### config.mk
export PLATFORM = asap7
export DESIGN_NAME = sim_run_ctrl_flat
export DESIGN_NICKNAME = d
export VERILOG_FILES = /design/src/rtl/sim_pkg.sv /design/src/rtl/sim_run_ctrl_if.sv /design/src/rtl/sim_sat_cnt.sv /design/src/rtl/sim_run_ctrl.sv /design/src/flat_wrapper.sv
export SDC_FILE = /design/constraint.sdc
export NUM_CORES = 1
export LEC_CHECK = 0
export ABC_AREA = 1
export BUFFER_PORTS_ARGS = -buffer_cell BUFx2_ASAP7_75t_R
export CAP_MARGIN = 20
export CORE_ASPECT_RATIO = 1.2
export CORE_MARGIN = 1.2
export CORE_UTILIZATION = 45
export CORNER = BC
export CTS_CLUSTER_DIAMETER = 40
export DETAILED_ROUTE_END_ITERATION = 8
export GPL_TIMING_DRIVEN = 0
export PLACE_DENSITY = 0.73
export RECOVER_POWER = 100
export SLEW_MARGIN = 10
export SYNTH_ARGS = -nofsm -noshare
export SYNTH_HDL_FRONTEND = slang
export SYNTH_SLANG_ARGS = --single-unit
### constraint.sdc
# times in ps, capacitances in fF
create_clock -name clk -period 530 [get_ports clk]
set_input_delay 53 -clock clk [delete_from_list [all_inputs] [get_ports clk]]
set_output_delay 53 -clock clk [all_outputs]
set_load 1 [all_outputs]
### src/rtl/sim_pkg.sv
// Shared state encoding and helpers for the simulation run controller.
package sim_pkg;

    typedef enum logic [2:0] {
        S_RESET   = 3'd0,
        S_RUN     = 3'd1,
        S_PASS    = 3'd2,
        S_FAIL    = 3'd3,
        S_TIMEOUT = 3'd4,
        S_HANG    = 3'd5
    } sim_state_e;

    localparam int TOHOST_EXIT_BIT = 0;

    function automatic logic is_terminal(input sim_state_e s);
        return (s == S_PASS) || (s == S_FAIL) || (s == S_TIMEOUT) || (s == S_HANG);
    endfunction

endpackage

### src/rtl/sim_run_ctrl_if.sv
// Core-side bundle of the run controller: retire/tohost inputs and run status outputs.
interface sim_run_ctrl_if #(
    parameter int NUM_RET = 2,
    parameter int CNT_W   = 32
);
    import sim_pkg::*;

    logic [NUM_RET-1:0] ret_valid;
    logic               tohost_valid;
    logic [31:0]        tohost_data;
    logic               core_rst;
    logic               dump_en;
    logic               done;
    sim_state_e         status;
    logic [30:0]        exit_code;
    logic [CNT_W-1:0]   cycle_cnt;
    logic [CNT_W-1:0]   inst_cnt;

    modport master (
        output ret_valid, tohost_valid, tohost_data,
        input  core_rst, dump_en, done, status, exit_code, cycle_cnt, inst_cnt
    );

    modport slave (
        input  ret_valid, tohost_valid, tohost_data,
        output core_rst, dump_en, done, status, exit_code, cycle_cnt, inst_cnt
    );

endinterface

### src/rtl/sim_sat_cnt.sv
// Saturating accumulator: adds inc when enabled, sticks at all-ones, clear wins over enable.
module sim_sat_cnt #(
    parameter int W     = 32,
    parameter int INC_W = 1
) (
    input  logic             clk,
    input  logic             rst,
    input  logic             clr,
    input  logic             en,
    input  logic [INC_W-1:0] inc,
    output logic [W-1:0]     cnt
);

    localparam int SUM_W = ((W > INC_W) ? W : INC_W) + 1;

    function automatic logic [W-1:0] sat_add(input logic [W-1:0] a, input logic [INC_W-1:0] b);
        logic [SUM_W-1:0] s;
        s = SUM_W'(a) + SUM_W'(b);
        if (|s[SUM_W-1:W])
            return {W{1'b1}};
        return s[W-1:0];
    endfunction

    always_ff @(posedge clk or negedge rst) begin
        if (!rst)
            cnt <= '0;
        else if (clr)
            cnt <= '0;
        else if (en)
            cnt <= sat_add(cnt, inc);
    end

endmodule

### src/rtl/sim_run_ctrl.sv
// Run controller: sequences core reset, counts cycles/retires, gates the dump window
// and latches a sticky terminal status on exit, hang or timeout.
module sim_run_ctrl
    import sim_pkg::*;
#(
    parameter int NUM_RET     = 2,
    parameter int CNT_W       = 32,
    parameter int RST_CYCLES  = 4,
    parameter int TIMEOUT     = 1000,
    parameter int HANG_CYCLES = 256,
    parameter int DUMP_START  = 0,
    parameter int DUMP_STOP   = 1000
) (
    input logic           clk,
    input logic           rst,
    sim_run_ctrl_if.slave bus
);

    localparam int POP_W  = $clog2(NUM_RET + 1);
    localparam int HANG_W = (HANG_CYCLES > 1) ? $clog2(HANG_CYCLES) : 1;
    localparam int RST_W  = $clog2(RST_CYCLES + 1);

    if (RST_CYCLES < 1 || TIMEOUT < 1 || NUM_RET < 1) begin : g_bad_min
        $error("sim_run_ctrl: RST_CYCLES, TIMEOUT and NUM_RET must all be >= 1");
    end
    if (CNT_W < 31 && TIMEOUT >= (1 << CNT_W)) begin : g_bad_timeout
        $error("sim_run_ctrl: TIMEOUT does not fit in CNT_W bits");
    end

    sim_state_e       state, nxt_state;
    logic [RST_W-1:0] rst_cnt;
    logic [CNT_W-1:0] cycle_cnt, inst_cnt, nxt_cycle;
    logic [HANG_W-1:0] hang_cnt;
    logic [30:0]      exit_code;
    logic             core_rst, dump_en;
    logic             run, any_ret, exit_hit, hang_hit, tmo_hit;

    function automatic logic [POP_W-1:0] popcount(input logic [NUM_RET-1:0] v);
        logic [POP_W-1:0] c;
        c = '0;
        for (int i = 0; i < NUM_RET; i++)
            c = c + POP_W'(v[i]);
        return c;
    endfunction

    // Compared in 64 bits so windows wider than CNT_W behave as "open ended".
    function automatic logic in_dump_window(input logic [CNT_W-1:0] c);
        logic [63:0] cw;
        cw = 64'(c);
        return (cw >= 64'(DUMP_START)) && (cw < 64'(DUMP_STOP));
    endfunction

    always_comb begin
        run       = (state == S_RUN);
        any_ret   = |bus.ret_valid;
        exit_hit  = bus.tohost_valid && bus.tohost_data[TOHOST_EXIT_BIT];
        hang_hit  = (HANG_CYCLES != 0) && !any_ret && (hang_cnt == HANG_W'(HANG_CYCLES - 1));
        tmo_hit   = (cycle_cnt == CNT_W'(TIMEOUT - 1));
        nxt_state = state;
        nxt_cycle = cycle_cnt;
        case (state)
            S_RESET: begin
                if (rst_cnt == RST_W'(RST_CYCLES - 1))
                    nxt_state = S_RUN;
            end
            S_RUN: begin
                nxt_cycle = cycle_cnt + CNT_W'(1);
                if (exit_hit)
                    nxt_state = (bus.tohost_data[31:1] == 31'd0) ? S_PASS : S_FAIL;
                else if (hang_hit)
                    nxt_state = S_HANG;
                else if (tmo_hit)
                    nxt_state = S_TIMEOUT;
            end
            default: ;
        endcase
    end

    always_ff @(posedge clk or negedge rst) begin
        if (!rst) begin
            state     <= S_RESET;
            rst_cnt   <= '0;
            core_rst  <= 1'b1;
            dump_en   <= 1'b0;
            exit_code <= '0;
        end else begin
            state   <= nxt_state;
            dump_en <= (nxt_state == S_RUN) && in_dump_window(nxt_cycle);
            if (state == S_RESET) begin
                rst_cnt <= rst_cnt + RST_W'(1);
                if (nxt_state == S_RUN)
                    core_rst <= 1'b0;
            end
            if (run && exit_hit)
                exit_code <= bus.tohost_data[31:1];
        end
    end

    sim_sat_cnt #(.W(CNT_W), .INC_W(1)) u_cycle_cnt (
        .clk(clk), .rst(rst), .clr(1'b0), .en(run), .inc(1'b1), .cnt(cycle_cnt)
    );

    sim_sat_cnt #(.W(CNT_W), .INC_W(POP_W)) u_inst_cnt (
        .clk(clk), .rst(rst), .clr(1'b0), .en(run), .inc(popcount(bus.ret_valid)), .cnt(inst_cnt)
    );

    // Counts consecutive idle RUN cycles; any retire restarts the count.
    sim_sat_cnt #(.W(HANG_W), .INC_W(1)) u_hang_cnt (
        .clk(clk), .rst(rst), .clr(run && any_ret), .en(run), .inc(1'b1), .cnt(hang_cnt)
    );

    assign bus.core_rst  = core_rst;
    assign bus.dump_en   = dump_en;
    assign bus.done      = is_terminal(state);
    assign bus.status    = state;
    assign bus.exit_code = exit_code;
    assign bus.cycle_cnt = cycle_cnt;
    assign bus.inst_cnt  = inst_cnt;

endmodule

### src/flat_wrapper.sv
// flat-port wrapper written by rule: the top's interface ports become plain ports
module sim_run_ctrl_flat import sim_pkg::*;
#(
    parameter int NUM_RET     = 2,
    parameter int CNT_W       = 32,
    parameter int RST_CYCLES  = 4,
    parameter int TIMEOUT     = 1000,
    parameter int HANG_CYCLES = 256,
    parameter int DUMP_START  = 0,
    parameter int DUMP_STOP   = 1000
)
  (clk, rst, bus_ret_valid, bus_tohost_valid, bus_tohost_data, bus_core_rst, bus_dump_en, bus_done, bus_status, bus_exit_code, bus_cycle_cnt, bus_inst_cnt);
  sim_run_ctrl_if #(.NUM_RET(NUM_RET), .CNT_W(CNT_W)) bus_i ();
  input logic clk;
  input logic rst;
  input wire logic [$bits(bus_i.ret_valid)-1:0] bus_ret_valid;
  input wire logic [$bits(bus_i.tohost_valid)-1:0] bus_tohost_valid;
  input wire logic [$bits(bus_i.tohost_data)-1:0] bus_tohost_data;
  output wire logic [$bits(bus_i.core_rst)-1:0] bus_core_rst;
  output wire logic [$bits(bus_i.dump_en)-1:0] bus_dump_en;
  output wire logic [$bits(bus_i.done)-1:0] bus_done;
  output wire logic [$bits(bus_i.status)-1:0] bus_status;
  output wire logic [$bits(bus_i.exit_code)-1:0] bus_exit_code;
  output wire logic [$bits(bus_i.cycle_cnt)-1:0] bus_cycle_cnt;
  output wire logic [$bits(bus_i.inst_cnt)-1:0] bus_inst_cnt;
  assign bus_i.ret_valid = bus_ret_valid;
  assign bus_i.tohost_valid = bus_tohost_valid;
  assign bus_i.tohost_data = bus_tohost_data;
  assign bus_core_rst = bus_i.core_rst;
  assign bus_dump_en = bus_i.dump_en;
  assign bus_done = bus_i.done;
  assign bus_status = bus_i.status;
  assign bus_exit_code = bus_i.exit_code;
  assign bus_cycle_cnt = bus_i.cycle_cnt;
  assign bus_inst_cnt = bus_i.inst_cnt;
  sim_run_ctrl #(.NUM_RET(NUM_RET), .CNT_W(CNT_W), .RST_CYCLES(RST_CYCLES), .TIMEOUT(TIMEOUT), .HANG_CYCLES(HANG_CYCLES), .DUMP_START(DUMP_START), .DUMP_STOP(DUMP_STOP)) u_core (.clk(clk), .rst(rst), .bus(bus_i));
endmodule
### asap7_excerpts/config.mk
# Excerpt of asap7/config.mk
# The design's config.mk overrides what is set with ?=.
export DONT_USE_CELLS          = *x1p*_ASAP7* *xp*_ASAP7*
export DONT_USE_CELLS          += SDF* ICG*
export IO_PLACER_H             ?= M4
export IO_PLACER_V             ?= M5
export PLACE_DENSITY ?= 0.60
export MIN_ROUTING_LAYER       ?= M2
export MIN_CLK_ROUTING_LAYER   ?= M4
export MAX_ROUTING_LAYER       ?= M7
### asap7_excerpts/tech.lef
# Excerpt of asap7/lef/asap7_tech_1x_201209.lef
LAYER M2
  TYPE ROUTING ;
  DIRECTION HORIZONTAL ;
  WIDTH 0.018 ;
  PITCH 0.045 0.036 ;
END M2
LAYER M3
  TYPE ROUTING ;
  DIRECTION VERTICAL ;
  PITCH 0.036 ;
  WIDTH 0.018 ;
END M3
LAYER M4
  TYPE ROUTING ;
  DIRECTION HORIZONTAL ;
  PITCH 0.048 ;
  WIDTH 0.024 ;
END M4
LAYER M5
  TYPE ROUTING ;
  DIRECTION VERTICAL ;
  PITCH 0.048 ;
  WIDTH 0.024 ;
END M5
LAYER M6
  TYPE ROUTING ;
  DIRECTION HORIZONTAL ;
  PITCH 0.064 ;
  WIDTH 0.032 ;
END M6
LAYER M7
  TYPE ROUTING ;
  DIRECTION VERTICAL ;
  PITCH 0.064 ;
  WIDTH 0.032 ;
  TYPE ROUTING ;
  DIRECTION VERTICAL ;
END M7
# Excerpt of asap7/lef/asap7sc7p5t_28_R_1x_220121a.lef
SITE asap7sc7p5t
  CLASS CORE ;
  SIZE 0.054 BY 0.270 ;
END asap7sc7p5t
### asap7_excerpts/setRC.tcl
# Excerpt of asap7/setRC.tcl
# Resistance in kohm and capacitance in fF, per um of wire. Final timing uses extracted values instead.
set_layer_rc -layer M2 -resistance 4.62311E-02 -capacitance 1.84542E-01
set_layer_rc -layer M3 -resistance 3.63251E-02 -capacitance 1.53955E-01
set_layer_rc -layer M4 -resistance 2.03083E-02 -capacitance 1.89434E-01
set_layer_rc -layer M5 -resistance 1.93005E-02 -capacitance 1.71593E-01
set_layer_rc -layer M6 -resistance 1.18619E-02 -capacitance 1.76146E-01
set_layer_rc -layer M7 -resistance 1.25311E-02 -capacitance 1.47030E-01
set_wire_rc -signal -resistance 3.23151E-02 -capacitance 1.73323E-01
set_wire_rc -clock -resistance 5.13971E-02 -capacitance 1.44549E-01
### asap7_excerpts/cells.lib
/* Parts of the Liberty data used for synthesis and timing (excerpt, values as in the source).
   Cells: for some kinds of gate, the type with the most total area after synthesis of the first
   run. It also covers part of the worst setup path after layout of the first run. Some of that
   path's arcs have their delay table, with only the index points near the path's slews and loads.
   Where several tables fit an arc's edges, the slowest sets its delay; tables that set no delay on
   this path are left out. Further tables are examples, with their first few index points only. All
   files have the units and conditions of the first. Everything else is left out. */
/* asap7/lib/NLDM/asap7sc7p5t_AO_RVT_FF_nldm_211120.lib.gz */
library (asap7sc7p5t_AO_RVT_FF_nldm_211120) {
  delay_model : table_lookup;
  capacitive_load_unit (1,ff);
  leakage_power_unit : "1pW";
  time_unit : "1ps";
  voltage_unit : "1V";
  nom_temperature : 0;
  nom_voltage : 0.77;
  operating_conditions (PVT_0P77V_0C) {
    process : 1;
    temperature : 0;
    voltage : 0.77;
  }
  lu_table_template (delay_template_7x7_x1) {
    variable_1 : input_net_transition;
    variable_2 : total_output_net_capacitance;
  }
  cell (AOI22x1_ASAP7_75t_R) {
    area : 0.1458;
    pin (Y) {
      direction : output;
      function : "(!A1 * !B1) + (!A1 * !B2) + (!A2 * !B1) + (!A2 * !B2)";
      max_capacitance : 46.08;
      timing () {
        related_pin : "A1";
        timing_sense : negative_unate;
        timing_type : combinational;
        when : "(A2 * !B1 * B2)";
        cell_rise (delay_template_7x7_x1) {
          index_1 ("40, 80, 160");
          index_2 ("0.72, 1.44, 2.88");
          values ( \
            "17.2569, 20.0183, 24.8198", \
            "22.781, 26.391, 32.4865", \
            "31.0054, 35.4368, 43.4653" \
          );
        }
      }
    }
    pin (A1) {
      direction : input;
      capacitance : 1.19891;
    }
    pin (A2) {
      direction : input;
      capacitance : 1.33496;
    }
    pin (B1) {
      direction : input;
      capacitance : 1.10319;
    }
    pin (B2) {
      direction : input;
      capacitance : 1.24856;
    }
  }
}
/* asap7/lib/NLDM/asap7sc7p5t_INVBUF_RVT_FF_nldm_220122.lib.gz */
library (asap7sc7p5t_INVBUF_RVT_FF_nldm_211120) {
  lu_table_template (delay_template_7x7_x1) {
    variable_1 : input_net_transition;
    variable_2 : total_output_net_capacitance;
  }
  cell (BUFx2_ASAP7_75t_R) {
    area : 0.0729;
    pin (Y) {
      direction : output;
      function : "A";
      max_capacitance : 92.16;
      timing () {
        related_pin : "A";
        timing_sense : positive_unate;
        timing_type : combinational;
        cell_rise (delay_template_7x7_x1) {
          index_1 ("10, 20, 40");
          index_2 ("2.88, 5.76");
          values ( \
            "16.6819, 20.7855", \
            "19.4002, 23.4934", \
            "23.184, 27.2907" \
          );
        }
      }
    }
    pin (A) {
      direction : input;
      capacitance : 0.577042;
    }
  }
  cell (INVx1_ASAP7_75t_R) {
    area : 0.04374;
    leakage_power () {
      value : 32.6162;
    }
    pin (Y) {
      direction : output;
      function : "!A";
      max_capacitance : 46.08;
    }
    pin (A) {
      direction : input;
      capacitance : 0.683716;
    }
  }
}
/* asap7/lib/NLDM/asap7sc7p5t_SIMPLE_RVT_FF_nldm_211120.lib.gz */
library (asap7sc7p5t_SIMPLE_RVT_FF_nldm_250407) {
  lu_table_template (delay_template_7x7) {
    variable_1 : input_net_transition;
    variable_2 : total_output_net_capacitance;
  }
  cell (AND3x1_ASAP7_75t_R) {
    area : 0.08748;
    pin (Y) {
      direction : output;
      function : "(A * B * C)";
      max_capacitance : 46.08;
      timing () {
        related_pin : "A";
        timing_sense : positive_unate;
        timing_type : combinational;
        cell_rise (delay_template_7x7) {
          index_1 ("40, 80");
          index_2 ("0.72, 1.44, 2.88");
          values ( \
            "23.2598, 25.891, 30.4629", \
            "28.0943, 30.7526, 35.2763" \
          );
        }
      }
    }
    pin (A) {
      direction : input;
      capacitance : 0.653322;
    }
    pin (B) {
      direction : input;
      capacitance : 0.612447;
    }
    pin (C) {
      direction : input;
      capacitance : 0.645417;
    }
  }
  cell (NAND2x1_ASAP7_75t_R) {
    area : 0.08748;
    pin (Y) {
      direction : output;
      function : "(!A) + (!B)";
      max_capacitance : 46.08;
      timing () {
        related_pin : "A";
        timing_sense : negative_unate;
        timing_type : combinational;
        cell_fall (delay_template_7x7) {
          index_1 ("20, 40");
          index_2 ("5.76, 11.52, 23.04");
          values ( \
            "19.0134, 30.6546, 53.8143", \
            "22.4075, 34.6387, 57.8623" \
          );
        }
      }
    }
    pin (A) {
      direction : input;
      capacitance : 1.07898;
    }
    pin (B) {
      direction : input;
      capacitance : 1.08055;
    }
  }
  cell (NOR2x1_ASAP7_75t_R) {
    area : 0.08748;
    cell_leakage_power : 45.8729;
    leakage_power () {
      value : 45.8729;
    }
    pin (Y) {
      direction : output;
      function : "(!A * !B)";
      max_capacitance : 46.08;
      timing () {
        related_pin : "A";
        timing_sense : negative_unate;
        timing_type : combinational;
        cell_rise (delay_template_7x7) {
          index_1 ("10, 20");
          index_2 ("5.76, 11.52, 23.04");
          values ( \
            "21.2394, 35.9857, 65.4102", \
            "23.694, 38.4751, 67.9067" \
          );
        }
      }
      timing () {
        related_pin : "B";
        timing_sense : negative_unate;
        timing_type : combinational;
        cell_fall (delay_template_7x7) {
          index_1 ("20, 40");
          index_2 ("11.52, 23.04");
          values ( \
            "35.9617, 62.696", \
            "42.3803, 69.1332" \
          );
        }
      }
    }
    pin (A) {
      direction : input;
      capacitance : 1.08944;
    }
    pin (B) {
      direction : input;
      capacitance : 1.10419;
    }
  }
}
/* asap7/lib/NLDM/asap7sc7p5t_SEQ_RVT_FF_nldm_220123.lib */
library (asap7sc7p5t_SEQ_RVT_FF_nldm_220123) {
  lu_table_template (delay_template_7x7) {
    variable_1 : input_net_transition;
    variable_2 : total_output_net_capacitance;
  }
  power_lut_template (passive_power_template_7x1) {
    variable_1 : input_transition_time;
  }
  cell (DFFASRHQNx1_ASAP7_75t_R) {
    area : 0.37908;
    leakage_power () {
      value : 190.671;
    }
    pin (QN) {
      direction : output;
      function : "IQN";
      max_capacitance : 46.08;
      timing () {
        related_pin : "CLK";
        timing_sense : non_unate;
        timing_type : rising_edge;
        cell_fall (delay_template_7x7) {
          index_1 ("20, 40, 80");
          index_2 ("2.88, 5.76, 11.52");
          values ( \
            "51.0991, 60.73, 76.2625", \
            "55.2367, 64.8754, 80.4174", \
            "60.7485, 70.3828, 85.9414" \
          );
        }
      }
    }
    pin (CLK) {
      direction : input;
      capacitance : 0.503152;
      internal_power () {
        when : "(!D * !RESETN * !SETN * !QN)";
        rise_power (passive_power_template_7x1) {
          index_1 ("5, 10, 20");
          values ( \
            "0.3345, 0.32966, 0.324972" \
          );
        }
      }
    }
    pin (D) {
      direction : input;
      capacitance : 0.623429;
    }
    pin (RESETN) {
      direction : input;
      capacitance : 0.802909;
    }
    pin (SETN) {
      direction : input;
      capacitance : 1.16446;
    }
    ff (IQN,IQNN) {
      clear : "!SETN";
      clocked_on : "CLK";
      next_state : "!D";
      preset : "!RESETN";
    }
  }
}
* The excerpt's cells in the synthesized netlist of the first run *
instances and area
  cell                           count  area (µm²)
  DFFASRHQNx1                    111    42.078
  NOR2x1                         106    9.273
  INVx1                          154    6.736
  NAND2x1                        70     6.124
  AOI22x1                        22     3.208
  AND3x1                         35     3.062
  BUFx2                          21     1.531
  types not in the excerpt (30)  303    35.867
  total                          822    107.877

* Worst setup path after layout of the first run, arc by arc *
With extracted wires. A load is pins plus wire; the timer also models wire resistance, so a delay can differ from the table's value at that load.

start of the path
  kind = reg2reg
  launch clock arrival = 51.8 ps

arcs
  cell         arc        edges         input wire delay (ps)  input transition (ps)  output load (fF)  arc delay (ps)
  DFFASRHQNx1  CLK to QN  rise to fall  0.0                    27.7                   4.32              57.4
  NOR2x1       B to Y     fall to rise  0.3                    35.5                   4.99              26.2
  NAND2x2      A to Y     rise to fall  0.3                    38.2                   2.48              10.4
  NOR2x1       A to Y     fall to rise  0.2                    13.0                   5.76              21.6
  NAND2x1      A to Y     rise to fall  0.8                    38.3                   6.60              23.6
  NOR2x1       B to Y     fall to rise  0.9                    36.5                   6.64              30.7
  AND3x1       A to Y     rise to rise  1.0                    47.4                   0.79              24.4
  BUFx2        A to Y     rise to rise  0.1                    10.1                   5.73              20.2
  NOR2x1       B to Y     rise to fall  1.1                    21.2                   12.71             37.2
  BUFx2        A to Y     fall to fall  0.5                    74.5                   14.11             43.6
  AOI22x1      A1 to Y    fall to rise  3.3                    43.3                   0.85              18.2

at the end point
  data arrival time = 373.8 ps
  required time = 568.5 ps
  slack = 194.7 ps

==> metrics.md, run 1 <==
| Metric | Value |
|---|---|
| Resized Gates After CTS | `0` |
| Worst setup path class | `reg -> reg` |
| Vias in the first global route | `7491` |
| Total power consumption of the routed design | `0.407 mW` |
| Number of I/O port buffers | `137` |
| Maximum number of pins on one net before global-route repair | `48` |
| Post-route clock skew | `5.42 ps` |
| Total CTS buffers | `9` |
| Worst-case vdd ir drop | `1370 uV` |
| Worst rel slew slack | `0.453` |
| Worst slack at placement | `232 ps` |
| Clock slew at reported path FFs | `30 ps` |
| Num rows | `62` |
| Hold WC Path Type | `in -> async` |
| Library cell with the highest instance count after synthesis | `INVx1_ASAP7_75t_R` |
| Required time at the worst-slack endpoint | `568 ps` |
| Top cell types by occurrence after synthesis | `154 x INVx1_ASAP7_75t_R, 111 x DFFASRHQNx1_ASAP7_75t_R, 106 x NOR2x1_ASAP7_75t_R, 70 x NAND2x1_ASAP7_75t_R, 58 x AO21x1_ASAP7_75t_R` |
| Worst-case setup margin in the final layout | `195 ps` |
| Max-Cap Viols | `0` |
| Final worst path period share | `0.633` |
| Launch point of the worst reg-to-reg path | `u_core.u_cycle_cnt.cnt[7]` |
| Maximum fanout encountered on the critical timing path | `10` |
| Overall routed net length | `2310 um` |
| Sort of element at the end of the critical path | `flip-flop` |
| Leakage power total | `70.2 nW` |
| Worst Setup Start Kind | `flip-flop` |
| Setup slack of the worst register-to-register path | `195 ps` |
| Outcome | `completed` |
| Total Neg Setup Slack | `0 ps` |
| Share of synthesized flip-flops with an asynchronous set or reset | `1.00` |
| Cell Area, Synth | `108 um^2` |
| Die Height | `19.4 um` |
| Post-synthesis cell type with the largest combined area | `DFFASRHQNx1_ASAP7_75t_R` |
| Clock tree from TritonCTS | `done` |
| Routability-driven placement congestion ratio | `0.577` |
| Ratio of total power to cell area | `3190 nW/um^2` |
| Delay of the slowest cell on the worst path | `57 ps` |
| Number of H-tree levels | `3` |
| Share of final-layout standard cells stronger than drive strength 1 | `0.244` |
| Primary flip-flop cell chosen by synthesis mapping | `DFFASRHQNx1_ASAP7_75t_R` |
| #FFs+latches synth | `111` |
| Final Hold Viols | `0` |
| Total grt overflow | `0` |
| Global route hottest layer | `M3` |
| Area fraction of the dominant cell type after synthesis | `0.390` |
| DRC violation count after routing | `0` |
| Global routing M2 resource utilization | `0.187` |
| Number of endpoints failing setup at the final stage | `0` |
| Sequential cell area fraction in the yosys report | `0.390` |
| Detail Route Antenna Nets | `0` |
| Global-route wire length before repair | `3690 um` |
| Antenna Cells | `0` |
| Filler instances | `1372` |
| Number of DRC markers after the initial detailed-route iteration | `139` |
| Synth Area per Inst | `0.131 um^2` |
| Die extent in x | `16.5 um` |
| DR vias | `7844` |
| Min Clock Period, post-route | `335 ps` |
| Post-layout nets | `1121` |
| Most frequent cell on the critical path | `NOR2x1_ASAP7_75t_R` |
| Largest cells by area after synthesis | `DFFASRHQNx1_ASAP7_75t_R 39%, NOR2x1_ASAP7_75t_R 8.6%, INVx1_ASAP7_75t_R 6.2%` |
| Overall fraction of global-route tracks in use | `0.0878` |
| Measured slew at the worst slew-check pin | `175 ps` |
| WHS | `17.7 ps` |
| Average detailed-routed wire length per instance | `1.91 um` |
| Number of instances in the synthesized netlist | `822` |
| Maximum root-to-sink buffer count | `2` |
| M3 capacity usage during global routing | `0.191` |
| Number of synthesis warnings | `1` |
| Clock tree root buffer cell | `BUFx4_ASAP7_75t_R` |
| Critical Path, Cell by Cell | `NOR2x1 > NAND2x2 > NOR2x1 > NAND2x1 > NOR2x1 > AND3x1 > BUFx2 > NOR2x1 > BUFx2 > AOI22x1` |
| Setup Buffers After CTS | `0` |
| Data arrival time of the critical path | `374 ps` |
| Die area | `320 um^2` |
| Clock latency reported for the late side of the worst-skew pair | `53 ps` |
| Total core area | `235 um^2` |
| R2R cell count | `10` |
| M4 capacity usage during global routing | `0.0236` |
| Via density per instance | `6.47` |
| Count of pins on the block boundary | `138` |
| Estimated wirelength of the detail-placed design | `1860 um` |
| RSZ-0062 raised after global routing | `no` |
| Endpoint of the worst register-to-register path | `u_core.u_cycle_cnt.cnt[18]` |
| Fmax | `2980 MHz` |
| Slowest CP cell | `DFFASRHQNx1_ASAP7_75t_R` |
| Starting utilization of the core area | `0.459` |
| DRT Pass-1 Iters | `3` |
| Sinks on Clock Net | `111` |
| Count of distinct cell types in the synthesized netlist | `37` |
| Count of pins over their slew limit | `0` |
| Growth of design area from synthesis to finish | `18.3%` |
## cell families after synthesis
group,share of synthesized area
AND/OR/NAND/NOR,0.319
buffers and inverters,0.0956
AO/OA/AOI/OAI,0.156
flip-flops,0.390
XOR/XNOR,0.0372
adder cells (fa/ha/maj),0.00189
other,0.000405
## timing repair
item,in CTS,in global routing
hold buffers,0,1
setup endpoints to repair,0,0
endpoints found under the hold margin,0,2
## through the flow
step / cell area, um^2 / instances / util
global placement: 126 / 1193 / 0.537
global route: 128 / 1212 / 0.543
floorplan: 113 / 932 / -
detailed placement: 127 / 1195 / 0.540
finish: 128 / 1212 / 0.543
CTS: 130 / 1211 / 0.553
## worst max-delay path, delay by kind of cell (launching register included)
family	cells	cell delay, ps
flip-flops	1	57
buffers and inverters	2	64
AND/OR/NAND/NOR	7	174
AO/OA/AOI/OAI	1	18
## how the worst max path moves through the flow
stage	startpoint	end	slack, ps	cells past startpoint
2_1_floorplan	bus_ret_valid[0]	u_core.u_inst_cnt.cnt[28]	269	11
3_3_place_gp	bus_ret_valid[0]	u_core.u_inst_cnt.cnt[9]	232	12
3_5_place_dp	bus_ret_valid[0]	u_core.u_inst_cnt.cnt[9]	232	12
4_1_cts	u_core.u_inst_cnt.cnt[0]	u_core.u_inst_cnt.cnt[9]	254	10
5_1_grt	u_core.u_cycle_cnt.cnt[7]	u_core.u_cycle_cnt.cnt[18]	181	10
6_report	u_core.u_cycle_cnt.cnt[7]	u_core.u_cycle_cnt.cnt[18]	195	10
## placed cells by master, fill, tap and decap left out, types with 2 or more instances in the layout
| master | count |
|---|---|
| NAND3x1_ASAP7_75t_R | 23 |
| AOI21x1_ASAP7_75t_R | 21 |
| DFFASRHQNx1_ASAP7_75t_R | 111 |
| NOR2x1_ASAP7_75t_R | 110 |
| AND3x1_ASAP7_75t_R | 36 |
| AND2x2_ASAP7_75t_R | 25 |
| OAI21x1_ASAP7_75t_R | 35 |
| NAND2x1_ASAP7_75t_R | 79 |
| NOR3x1_ASAP7_75t_R | 6 |
| NOR2x2_ASAP7_75t_R | 5 |
| OR2x2_ASAP7_75t_R | 2 |
| AO21x1_ASAP7_75t_R | 58 |
| INVx1_ASAP7_75t_R | 161 |
| OR4x1_ASAP7_75t_R | 11 |
| OAI22x1_ASAP7_75t_R | 3 |
| BUFx2_ASAP7_75t_R | 169 |
| TIEHIx1_ASAP7_75t_R | 111 |
| AND5x1_ASAP7_75t_R | 6 |
| NAND2x2_ASAP7_75t_R | 10 |
| BUFx4_ASAP7_75t_R | 9 |
| CKINVDCx8_ASAP7_75t_R | 2 |
| OR3x1_ASAP7_75t_R | 2 |
| AO22x1_ASAP7_75t_R | 3 |
| AND4x1_ASAP7_75t_R | 20 |
| XOR2x2_ASAP7_75t_R | 24 |
| OR5x1_ASAP7_75t_R | 2 |
| AOI22x1_ASAP7_75t_R | 22 |
| CKINVDCx6p67_ASAP7_75t_R | 3 |
| OA21x2_ASAP7_75t_R | 10 |
## power by group
| group | total (mW) | leakage [nW] | internal, mW | switching, mW |
|---|---|---|---|---|
| clock network | 0.188 | 1.48 | 0.0577 | 0.130 |
| logic | 0.0275 | 56.9 | 0.00719 | 0.0203 |
| registers | 0.192 | 11.8 | 0.192 | 0.000233 |
## layout make-up
| type | instances | area (um^2) | area share |
|---|---|---|---|
| buffer | 30 | 2.38 | 0.0186 |
| clock buffer | 9 | 0.919 | 0.00720 |
| clock inverter | 7 | 2.11 | 0.0166 |
| inverter | 163 | 7.17 | 0.0562 |
| multi-input combinational | 517 | 54.3 | 0.425 |
| sequential | 111 | 42.1 | 0.330 |
| tap | 124 | 3.62 | 0.0283 |
| tie | 111 | 4.86 | 0.0381 |
| timing repair buffer | 140 | 10.2 | 0.0800 |
## registers in the layout, indices dropped and copies added, names as in the netlist
register and flops:
u_core.bus.core_rst 1, u_core.bus.dump_en 1, u_core.bus.exit_code 31, u_core.bus.status 3, u_core.rst_cnt 3, u_core.u_cycle_cnt.cnt 32
u_core.u_hang_cnt.cnt 8, u_core.u_inst_cnt.cnt 32
## metal layers
metal | vias to the layer above | routed length, um
M2 | 4335 | 840
M3 | 404 | 1200
M1 | 3021 | -
M6 | 0 | 0
M4 | 84 | 189
M7 | - | 0
M5 | 0 | 85
Power figures use the tool's default switching activity.
==> inputs of run 2 (changes only) <==
--- a/config.mk
+++ b/config.mk
@@ -15,7 +15,7 @@
 export CTS_CLUSTER_DIAMETER = 40
 export DETAILED_ROUTE_END_ITERATION = 8
 export GPL_TIMING_DRIVEN = 0
-export PLACE_DENSITY = 0.73
+export PLACE_DENSITY = 0.76
 export RECOVER_POWER = 100
 export SLEW_MARGIN = 10
 export SYNTH_ARGS = -nofsm -noshare
==> constraint.sdc (replaced) <==
# times in ps, capacitances in fF
create_clock -name clk -period 300 [get_ports clk]
set_input_delay 30 -clock clk [delete_from_list [all_inputs] [get_ports clk]]
set_output_delay 30 -clock clk [all_outputs]
set_load 1 [all_outputs]
==> run 2 against run 1 <==
Die area unchanged. Register-to-register slack worse by 180 ps. Via count rose by 3.0%. Clock skew is 0.43 ps lower. Wire length increased by 2.5%. Clock power is 77% higher. Global-route usage increased by 0.15 points. Sequential share of layout area is 0.77 points lower. Final area grew 2.4%. Largest power group unchanged. Highest routed layer unchanged.
==> metrics.md, run 2 (synthesis gave the netlist of run 1 again) <==
| Metric | Value |
|---|---|
| Critical Path, Cell by Cell | `NOR2x1 > NAND2x2 > NOR2x2 > NAND2x1 > NOR2x1 > AND3x1 > BUFx6f > NOR2x2 > BUFx12f > AOI22x1` |
| Hold WC Path Type | `in -> reg` |
| Number of I/O port buffers | `137 (unchanged)` |
| Total Neg Setup Slack | `0 ps (unchanged)` |
| Clock tree root buffer cell | `BUFx4_ASAP7_75t_R` |
| Cell type group with the largest total delay on the critical path | `simple AND/OR/NAND/NOR gates` |
| Sort of element at the end of the critical path | `flip-flop` |
| DR vias | `8079 (+3.0%)` |
| RSZ-0062 raised after global routing | `no` |
| Biggest regs | `u_core.u_cycle_cnt.cnt x32, u_core.u_inst_cnt.cnt x32, u_core.bus.exit_code x31` |
| Slowest CP cell | `DFFASRHQNx1_ASAP7_75t_R` |
| Min Clock Period, post-route | `286 ps (-49.1 ps)` |
| Ratio of total power to cell area | `5590 nW/um^2 (+75%)` |
| Commonest non-fill, non-tap cell in the layout | `BUFx2_ASAP7_75t_R` |
| Total CTS buffers | `9 (unchanged)` |
| Die extent in x | `16.5 um (unchanged)` |
| Clock slew at reported path FFs | `29 ps (-2 ps)` |
| Global-route wire length before repair | `3760 um (+1.9%)` |
| Final standard cell utilization of the core | `0.556 (+0.0130)` |
| Vias in the first global route | `7602 (+1.5%)` |
| Growth of design area from synthesis to finish | `21.1%` |
| Worst Setup Start Kind | `flip-flop` |
| Die Height | `19.4 um (unchanged)` |
| Worst-case vdd ir drop | `2940 uV (+110%)` |
| Setup Buffers After CTS | `0 (unchanged)` |
| Final worst path period share | `0.954 (+0.321)` |
| DRC violation count after routing | `0 (unchanged)` |
| Count of pins on the block boundary | `138 (unchanged)` |
| Number of DRC markers after the initial detailed-route iteration | `141 (+1.4%)` |
| Delay of the slowest cell on the worst path | `58 ps (about the same)` |
| Required time at the worst-slack endpoint | `338 ps (-231 ps)` |
| Via density per instance | `6.49 (+0.27%)` |
| Sinks on Clock Net | `111 (unchanged)` |
| Resized Gates After CTS | `0 (unchanged)` |
| Worst rel slew slack | `0.410 (-0.0422)` |
| Total grt overflow | `0 (unchanged)` |
| Number of endpoints failing setup at the final stage | `0 (unchanged)` |
| Post-route clock skew | `4.99 ps (-0.433 ps)` |
| Detail Route Antenna Nets | `0 (unchanged)` |
| Max-Cap Viols | `0 (unchanged)` |
| Final Hold Viols | `0 (unchanged)` |
| Worst Path Buf+Inv | `2 (unchanged)` |
| Clock tree from TritonCTS | `done` |
| Clock latency reported for the late side of the worst-skew pair | `53 ps (about the same)` |
| Count of pins over their slew limit | `0 (unchanged)` |
| Fmax | `3490 MHz (+17%)` |
| Antenna Cells | `0 (unchanged)` |
| Setup slack of the worst register-to-register path | `14 ps (-181 ps)` |
| Maximum fanout encountered on the critical timing path | `10 (unchanged)` |
| Leakage power total | `73.0 nW (+3.9%)` |
| Outcome | `completed` |
| Total power consumption of the routed design | `0.730 mW (+79%)` |
| Average detailed-routed wire length per instance | `1.90 um (-0.21%)` |
| Num rows | `62 (unchanged)` |
| Starting utilization of the core area | `0.459 (unchanged)` |
| Estimated wirelength of the detail-placed design | `1860 um (-0.19%)` |
| Maximum number of pins on one net before global-route repair | `52 (+8.3%)` |
| DRT Pass-1 Iters | `4 (+1)` |
| Overall fraction of global-route tracks in use | `0.0893 (+0.00150)` |
| Die area | `320 um^2 (unchanged)` |
| Post-layout nets | `1154 (+2.9%)` |
| Total core area | `235 um^2 (unchanged)` |
| Share of final-layout standard cells stronger than drive strength 1 | `0.269 (+0.0240)` |
| Placed inst area | `127 um^2 (unchanged)` |
| Data arrival time of the critical path | `324 ps (-50 ps)` |
| Routability-driven placement congestion ratio | `0.574 (-0.54%)` |
| Post-route design area | `131 um^2 (+2.4%)` |
| Filler instances | `1332 (-2.9%)` |
| Overall routed net length | `2370 um (+2.5%)` |
| Count of hold-fix buffers inserted at cts | `32 (+32)` |
| Worst setup path class | `reg -> reg` |
| Maximum root-to-sink buffer count | `2 (unchanged)` |
| Measured slew at the worst slew-check pin | `189 ps (+13.5 ps)` |
| Number of H-tree levels | `3 (unchanged)` |
| Most frequent cells in the layout | `198 x BUFx2_ASAP7_75t_R, 162 x INVx1_ASAP7_75t_R, 111 x DFFASRHQNx1_ASAP7_75t_R, 111 x TIEHIx1_ASAP7_75t_R, 107 x NOR2x1_ASAP7_75t_R` |
## run 2: cell count changes in the layout (fill, tap and decap cells not counted), moves of 3 or more
cell / previous run / this run
CKINVDCx6p67_ASAP7_75t_R: 3 / 0
BUFx2_ASAP7_75t_R: 169 / 198
NOR2x2_ASAP7_75t_R: 5 / 8
NOR2x1_ASAP7_75t_R: 110 / 107
## run 2: final timing paths
check	startpoint	end	cells past startpoint
setup reg to reg	u_core.u_cycle_cnt.cnt[7]	u_core.u_cycle_cnt.cnt[20]	10
max in group asynchronous	rst	u_core.u_inst_cnt.cnt[19]	5
setup / recovery	u_core.u_cycle_cnt.cnt[7]	u_core.u_cycle_cnt.cnt[20]	10
hold / removal	bus_ret_valid[1]	u_core.u_hang_cnt.cnt[7]	3
hold reg to reg	u_core.u_inst_cnt.cnt[31]	u_core.u_inst_cnt.cnt[31]	1
min in group asynchronous	rst	u_core.bus.core_rst	4
## run 2: power breakdown
part	switching, mW	internal [mW]
Sequential	0.000396	0.339
Combinational	0.0388	0.0198
Clock	0.231	0.102
## run 2: metal layers
layer | up-vias | part of all wire | wire, um | global-route usage
M1 | 3086 | - | - | -
M2 | 4461 | 0.36 | 848 | 0.189
M3 | 442 | 0.52 | 1230 | 0.197
M4 | 90 | 0.084 | 200 | 0.0255
M5 | 0 | 0.038 | 89 | 0.0214
M6 | 0 | 0 | 0 | 0
M7 | - | 0 | 0 | 0
## run 2: metrics by stage
step                worst slack [ps]  std cells  hold slack (ps)
floorplan                       52.2        932             4.21
global placement                26.5       1193             39.6
detailed placement              26.1       1195             39.8
CTS                             24.3       1243            0.245
global route                    6.88       1245            0.219
finish                          13.8       1245             2.28
## run 2: area by class of cell
class,instances,area (um^2),area share
well taps,124,3.62,0.0277
clock inverters,7,2.06,0.0157
tie cells,111,4.86,0.0372
clock buffers,9,0.919,0.00703
flip-flops and latches,111,42.1,0.322
inverters,163,7.16,0.0548
plain buffers,30,2.90,0.0222
repair buffers,173,12.6,0.0965
multi-input cells,517,54.5,0.417
## run 2: worst register-to-register path, stage delays in order (launching register included)
cell and delay, ps:
DFFASRHQNx1_ASAP7_75t_R 58, NOR2x1_ASAP7_75t_R 28, NAND2x2_ASAP7_75t_R 13, NOR2x2_ASAP7_75t_R 15, NAND2x1_ASAP7_75t_R 22, NOR2x1_ASAP7_75t_R 30, AND3x1_ASAP7_75t_R 28, BUFx6f_ASAP7_75t_R 16
NOR2x2_ASAP7_75t_R 24, BUFx12f_ASAP7_75t_R 25, AOI22x1_ASAP7_75t_R 14
==> inputs of run 3 (changes only) <==
--- a/config.mk
+++ b/config.mk
@@ -6,18 +6,20 @@
 export NUM_CORES = 1
 export LEC_CHECK = 0
 export ABC_AREA = 1
-export BUFFER_PORTS_ARGS = -buffer_cell BUFx2_ASAP7_75t_R
+export BUFFER_PORTS_ARGS = -buffer_cell BUFx4_ASAP7_75t_R
 export CAP_MARGIN = 20
 export CORE_ASPECT_RATIO = 1.2
 export CORE_MARGIN = 1.2
 export CORE_UTILIZATION = 45
 export CORNER = BC
-export CTS_CLUSTER_DIAMETER = 40
+export CTS_CLUSTER_DIAMETER = 10
 export DETAILED_ROUTE_END_ITERATION = 8
 export GPL_TIMING_DRIVEN = 0
-export PLACE_DENSITY = 0.76
+export PLACE_DENSITY = 0.75
 export RECOVER_POWER = 100
 export SLEW_MARGIN = 10
 export SYNTH_ARGS = -nofsm -noshare
 export SYNTH_HDL_FRONTEND = slang
+export SYNTH_HIERARCHICAL = 1
+export SYNTH_MINIMUM_KEEP_SIZE = 0
 export SYNTH_SLANG_ARGS = --single-unit
==> run 3 against run 2 <==
Worst hold slack gained 2.8 ps. Via count increased by 32%. Clock skew up 1.9 ps. Final area is 30% higher. Die area rose by 28%. Clock-buffer cell count did not move. Register-to-register slack about the same. Sequential cell count unchanged. Non-clock buffer count is 17 lower. Critical path type unchanged. Final cell count rose by 32%.
==> metrics.md, run 3 <==
| Metric | Value |
|---|---|
| Commonest non-fill, non-tap cell in the layout | `NAND2x1_ASAP7_75t_R` |
| Min Clock Period, post-route | `286 ps (-0.183 ps)` |
| #FFs+latches synth | `111 (unchanged)` |
| Total grt overflow | `0 (unchanged)` |
| Detailed-routed wire length on M3 | `1710 um (+39%)` |
| DR vias | `10700 (+32%)` |
| Post-synthesis cell type with the largest combined area | `DFFASRHQNx1_ASAP7_75t_R` |
| Measured slew at the worst slew-check pin | `209 ps (+19.8 ps)` |
| Largest cells by area after synthesis | `DFFASRHQNx1_ASAP7_75t_R 29%, NAND2x1_ASAP7_75t_R 15%, NOR2x1_ASAP7_75t_R 13%` |
| Vias in the first global route | `10100 (+33%)` |
| Number of synthesis warnings | `36 (+35)` |
| Maximum number of pins on one net before global-route repair | `112 (+120%)` |
| Cell Area, Synth | `143 um^2 (+33%)` |
| Post-route design area | `170 um^2 (+30%)` |
| Post-route M2 wirelength | `1190 um (+40%)` |
| R2R cell count | `9 (-1)` |
| Num rows | `71 (+15%)` |
| Top cell types by occurrence after synthesis | `240 x NAND2x1_ASAP7_75t_R, 214 x NOR2x1_ASAP7_75t_R, 201 x INVx1_ASAP7_75t_R, 114 x OAI21x1_ASAP7_75t_R, 111 x DFFASRHQNx1_ASAP7_75t_R` |
| Delay of the slowest cell on the worst path | `42 ps (-16 ps)` |
| Worst rel slew slack | `0.348 (-0.0620)` |
| Total CTS buffers | `9 (unchanged)` |
| Die Height | `21.9 um (+13%)` |
| Placed inst area | `166 um^2 (+31%)` |
| Biggest regs | `u_core/u_cycle_cnt/cnt x32, u_core/u_inst_cnt/cnt x32, u_core/bus.exit_code x31` |
| Part of the total power dissipated in combinational logic | `0.117 (+0.037)` |
| Total core area | `311 um^2 (+32%)` |
| Worst Hold Path Cells | `4 (+1)` |
| Number of instances in the placed design | `1606 (+34%)` |
| Sort of element at the end of the critical path | `flip-flop` |
| Number of instances in the synthesized netlist | `1210 (+47%)` |
| Worst min-delay path endpoint | `u_core/bus.exit_code[2]` |
| Number of H-tree levels | `3 (unchanged)` |
| Share of final-layout standard cells stronger than drive strength 1 | `0.198 (-0.0704)` |
| Antenna Cells | `0 (unchanged)` |
| Post-route clock skew | `6.87 ps (+1.89 ps)` |
| Max-Cap Viols | `0 (unchanged)` |
| Outcome | `completed` |
| Library cell with the highest instance count after synthesis | `NAND2x1_ASAP7_75t_R` |
| Share of synthesized flip-flops with an asynchronous set or reset | `1.00 (unchanged)` |
| DRC violation count after routing | `0 (unchanged)` |
| Number of DRC markers after the initial detailed-route iteration | `195 (+38%)` |
| Final worst path period share | `0.953 (about the same)` |
| Final std cells w/o fill | `1646 (+32%)` |
| Overall routed net length | `3180 um (+34%)` |
| Final Hold Viols | `0 (unchanged)` |
| Count of distinct cell types in the synthesized netlist | `40 (+8.1%)` |
| Clock slew at reported path FFs | `29 ps (about the same)` |
| Share of power burned in registers | `0.427 (-0.037)` |
| Fmax | `3500 MHz (about the same)` |
| Sequential cell area fraction in the yosys report | `0.294 (-0.0959)` |
| Clock latency reported for the late side of the worst-skew pair | `55 ps (+2 ps)` |
| Global-route wire length before repair | `5050 um (+34%)` |
| Worst-case setup margin in the final layout | `14.0 ps (+0.183 ps)` |
| First element of the critical path | `u_core/bus.status[2]` |
| Critical Path, Cell by Cell | `BUFx2 > NAND2x2 > NOR2x2 > BUFx4f > INVx1 > NOR2x1 > INVx2 > BUFx2 > OAI21x1` |
| Worst setup path class | `reg -> reg` |
| Slowest CP cell | `DFFASRHQNx1_ASAP7_75t_R` |
| Starting utilization of the core area | `0.461 (+0.00166)` |
| Number of endpoints failing setup at the final stage | `0 (unchanged)` |
| Clock tree root buffer cell | `BUFx4_ASAP7_75t_R` |
| Count of pins on the block boundary | `138 (unchanged)` |
| Routability-driven placement congestion ratio | `0.548 (-4.5%)` |
| Switching part of the total | `0.398 (+0.0280)` |
| DRT Pass-1 Iters | `3 (-1)` |
| M4 layer wire length in the routed design | `209 um (+4.5%)` |
| Hold WC Path Type | `in -> reg` |
| Leakage power total | `92.0 nW (+26%)` |
| Clock tree from TritonCTS | `done` |
| Post-layout nets | `1537 (+33%)` |
| Endpoint of the worst register-to-register path | `u_core/u_inst_cnt/cnt[4]` |
| Relative contribution of the clock network to total power | `0.456 (about the same)` |
| Sinks on Clock Net | `111 (unchanged)` |
| Setup slack of the worst register-to-register path | `14 ps (about the same)` |
| Ratio of total power to cell area | `4200 nW/um^2 (-25%)` |
| Overall fraction of global-route tracks in use | `0.0947 (+0.00534)` |
| Worst Setup Start Kind | `flip-flop` |
| Filler instances | `1724 (+29%)` |
| Die area | `410 um^2 (+28%)` |
| Die extent in x | `18.7 um (+13%)` |
| Beginning of the worst hold path | `bus_tohost_data[3]` |
| Synth Area per Inst | `0.118 um^2 (-9.9%)` |
| Count of pins over their slew limit | `0 (unchanged)` |
| WHS | `5.10 ps (+2.83 ps)` |
| Primary flip-flop cell chosen by synthesis mapping | `DFFASRHQNx1_ASAP7_75t_R` |
| Total power consumption of the routed design | `0.715 mW (-2.1%)` |
| RSZ-0062 raised after global routing | `no` |
| Worst slack at placement | `-28.1 ps (-54.1 ps)` |
| Estimated wirelength of the detail-placed design | `2570 um (+39%)` |
| Average detailed-routed wire length per instance | `1.93 um (+1.6%)` |
| Required time at the worst-slack endpoint | `338 ps (about the same)` |
| Final standard cell utilization of the core | `0.549 (-0.00726)` |
| Detail Route Antenna Nets | `0 (unchanged)` |
| Launch point of the worst reg-to-reg path | `u_core/bus.status[2]` |
| Net switching power | `0.285 mW (+5.3%)` |
| Number of I/O port buffers | `137 (unchanged)` |
| Most frequent cells in the layout | `240 x NAND2x1_ASAP7_75t_R, 214 x NOR2x1_ASAP7_75t_R, 205 x INVx1_ASAP7_75t_R` |
| Area fraction of the dominant cell type after synthesis | `0.294 (-0.0959)` |
| Worst-case vdd ir drop | `2850 uV (-3.2%)` |
| Internal power | `0.430 mW (-6.4%)` |
| Maximum fanout encountered on the critical timing path | `26 (+16)` |
| Via density per instance | `6.48 (-0.20%)` |
| Growth of design area from synthesis to finish | `19.1%` |
| Total Neg Setup Slack | `0 ps (unchanged)` |
| Data arrival time of the critical path | `324 ps (about the same)` |
| Maximum root-to-sink buffer count | `2 (unchanged)` |
| Most frequent cell on the critical path | `BUFx2_ASAP7_75t_R` |
run 3: cell count changes after synthesis, moves of 7 or more:
cell / delta
OR4x1_ASAP7_75t_R: -7
XOR2x2_ASAP7_75t_R: +7
NAND2x1_ASAP7_75t_R: +170
OA21x2_ASAP7_75t_R: -8
AOI21x1_ASAP7_75t_R: +26
AOI22x1_ASAP7_75t_R: -17
NOR2x1_ASAP7_75t_R: +108
AND3x1_ASAP7_75t_R: -10
INVx1_ASAP7_75t_R: +47
NAND3x1_ASAP7_75t_R: +10
NOR3x1_ASAP7_75t_R: +7
AO21x1_ASAP7_75t_R: -14
OAI21x1_ASAP7_75t_R: +79
NAND2x2_ASAP7_75t_R: -8
run 3: metal layers:
layer,GRT usage,up-vias
M1,-,4189
M2,0.210,5910
M3,0.211,482
M4,0.0168,75
M5,0.0179,2
M6,0,2
M7,0,-
run 3: critical path, delay by kind of cell, from the launching register on:
family / cells / cell delay [ps]
AO/OA/AOI/OAI: 1 / 16
buffers and inverters: 5 / 138
flip-flops: 1 / 42
AND/OR/NAND/NOR: 3 / 63
run 3: kinds of logic (layout without fill, tap and decap cells):
| kind of cell | after synthesis | in the layout | synth area share |
|---|---|---|---|
| other | 5 | 122 | 0.00153 |
| XOR/XNOR | 36 | 36 | 0.0407 |
| AND/OR/NAND/NOR | 606 | 606 | 0.410 |
| buffers and inverters | 233 | 410 | 0.0816 |
| flip-flops | 111 | 111 | 0.294 |
| AO/OA/AOI/OAI | 218 | 218 | 0.171 |
| adder cells (fa/ha/maj) | 1 | 1 | 0.00143 |
run 3: area by class of cell:
cell class                 count  area, um^2  area share
multi-input combinational    861        89.1       0.523
inverter                     208        9.17      0.0538
clock buffer                   9       0.919     0.00539
clock inverter                 7        1.57     0.00924
sequential                   111        42.1       0.247
timing repair buffer         163        16.0      0.0938
tie                          122        5.34      0.0313
tap                          142        4.14      0.0243
buffer                        23        2.10      0.0123
run 3: timing repair:
action / 4_1_cts / 5_1_grt
endpoints found under the hold margin: 15 / 16
pin swaps: 1 / 1
hold buffers: 15 / 4
gates resized for setup: 2 / 0
endpoints found under the setup margin: 24 / 15
setup buffers: 1 / 4
run 3: how the worst max path moves through the flow:
stage | to | cells past startpoint
final | u_core/u_inst_cnt/cnt[4] | 9
after detailed placement | u_core/u_inst_cnt/cnt[7] | 9
after global routing | u_core/u_inst_cnt/cnt[1] | 12
after global placement | u_core/u_inst_cnt/cnt[3] | 9
after CTS | u_core/u_cycle_cnt/cnt[2] | 9
after floorplan | u_core/u_inst_cnt/cnt[12] | 9
run 3: power by group through the flow:
| stage | combinational, mW | clock [mW] | sequential [mW] |
|---|---|---|---|
| finish | 0.0839 | 0.326 | 0.305 |
| global route | 0.0887 | 0.346 | 0.305 |
| CTS | 0.0819 | 0.329 | 0.305 |
| detailed placement | 0.0774 | 0 | 0.316 |
| global placement | 0.0772 | 0 | 0.316 |
| floorplan | 0.0438 | 0 | 0.316 |
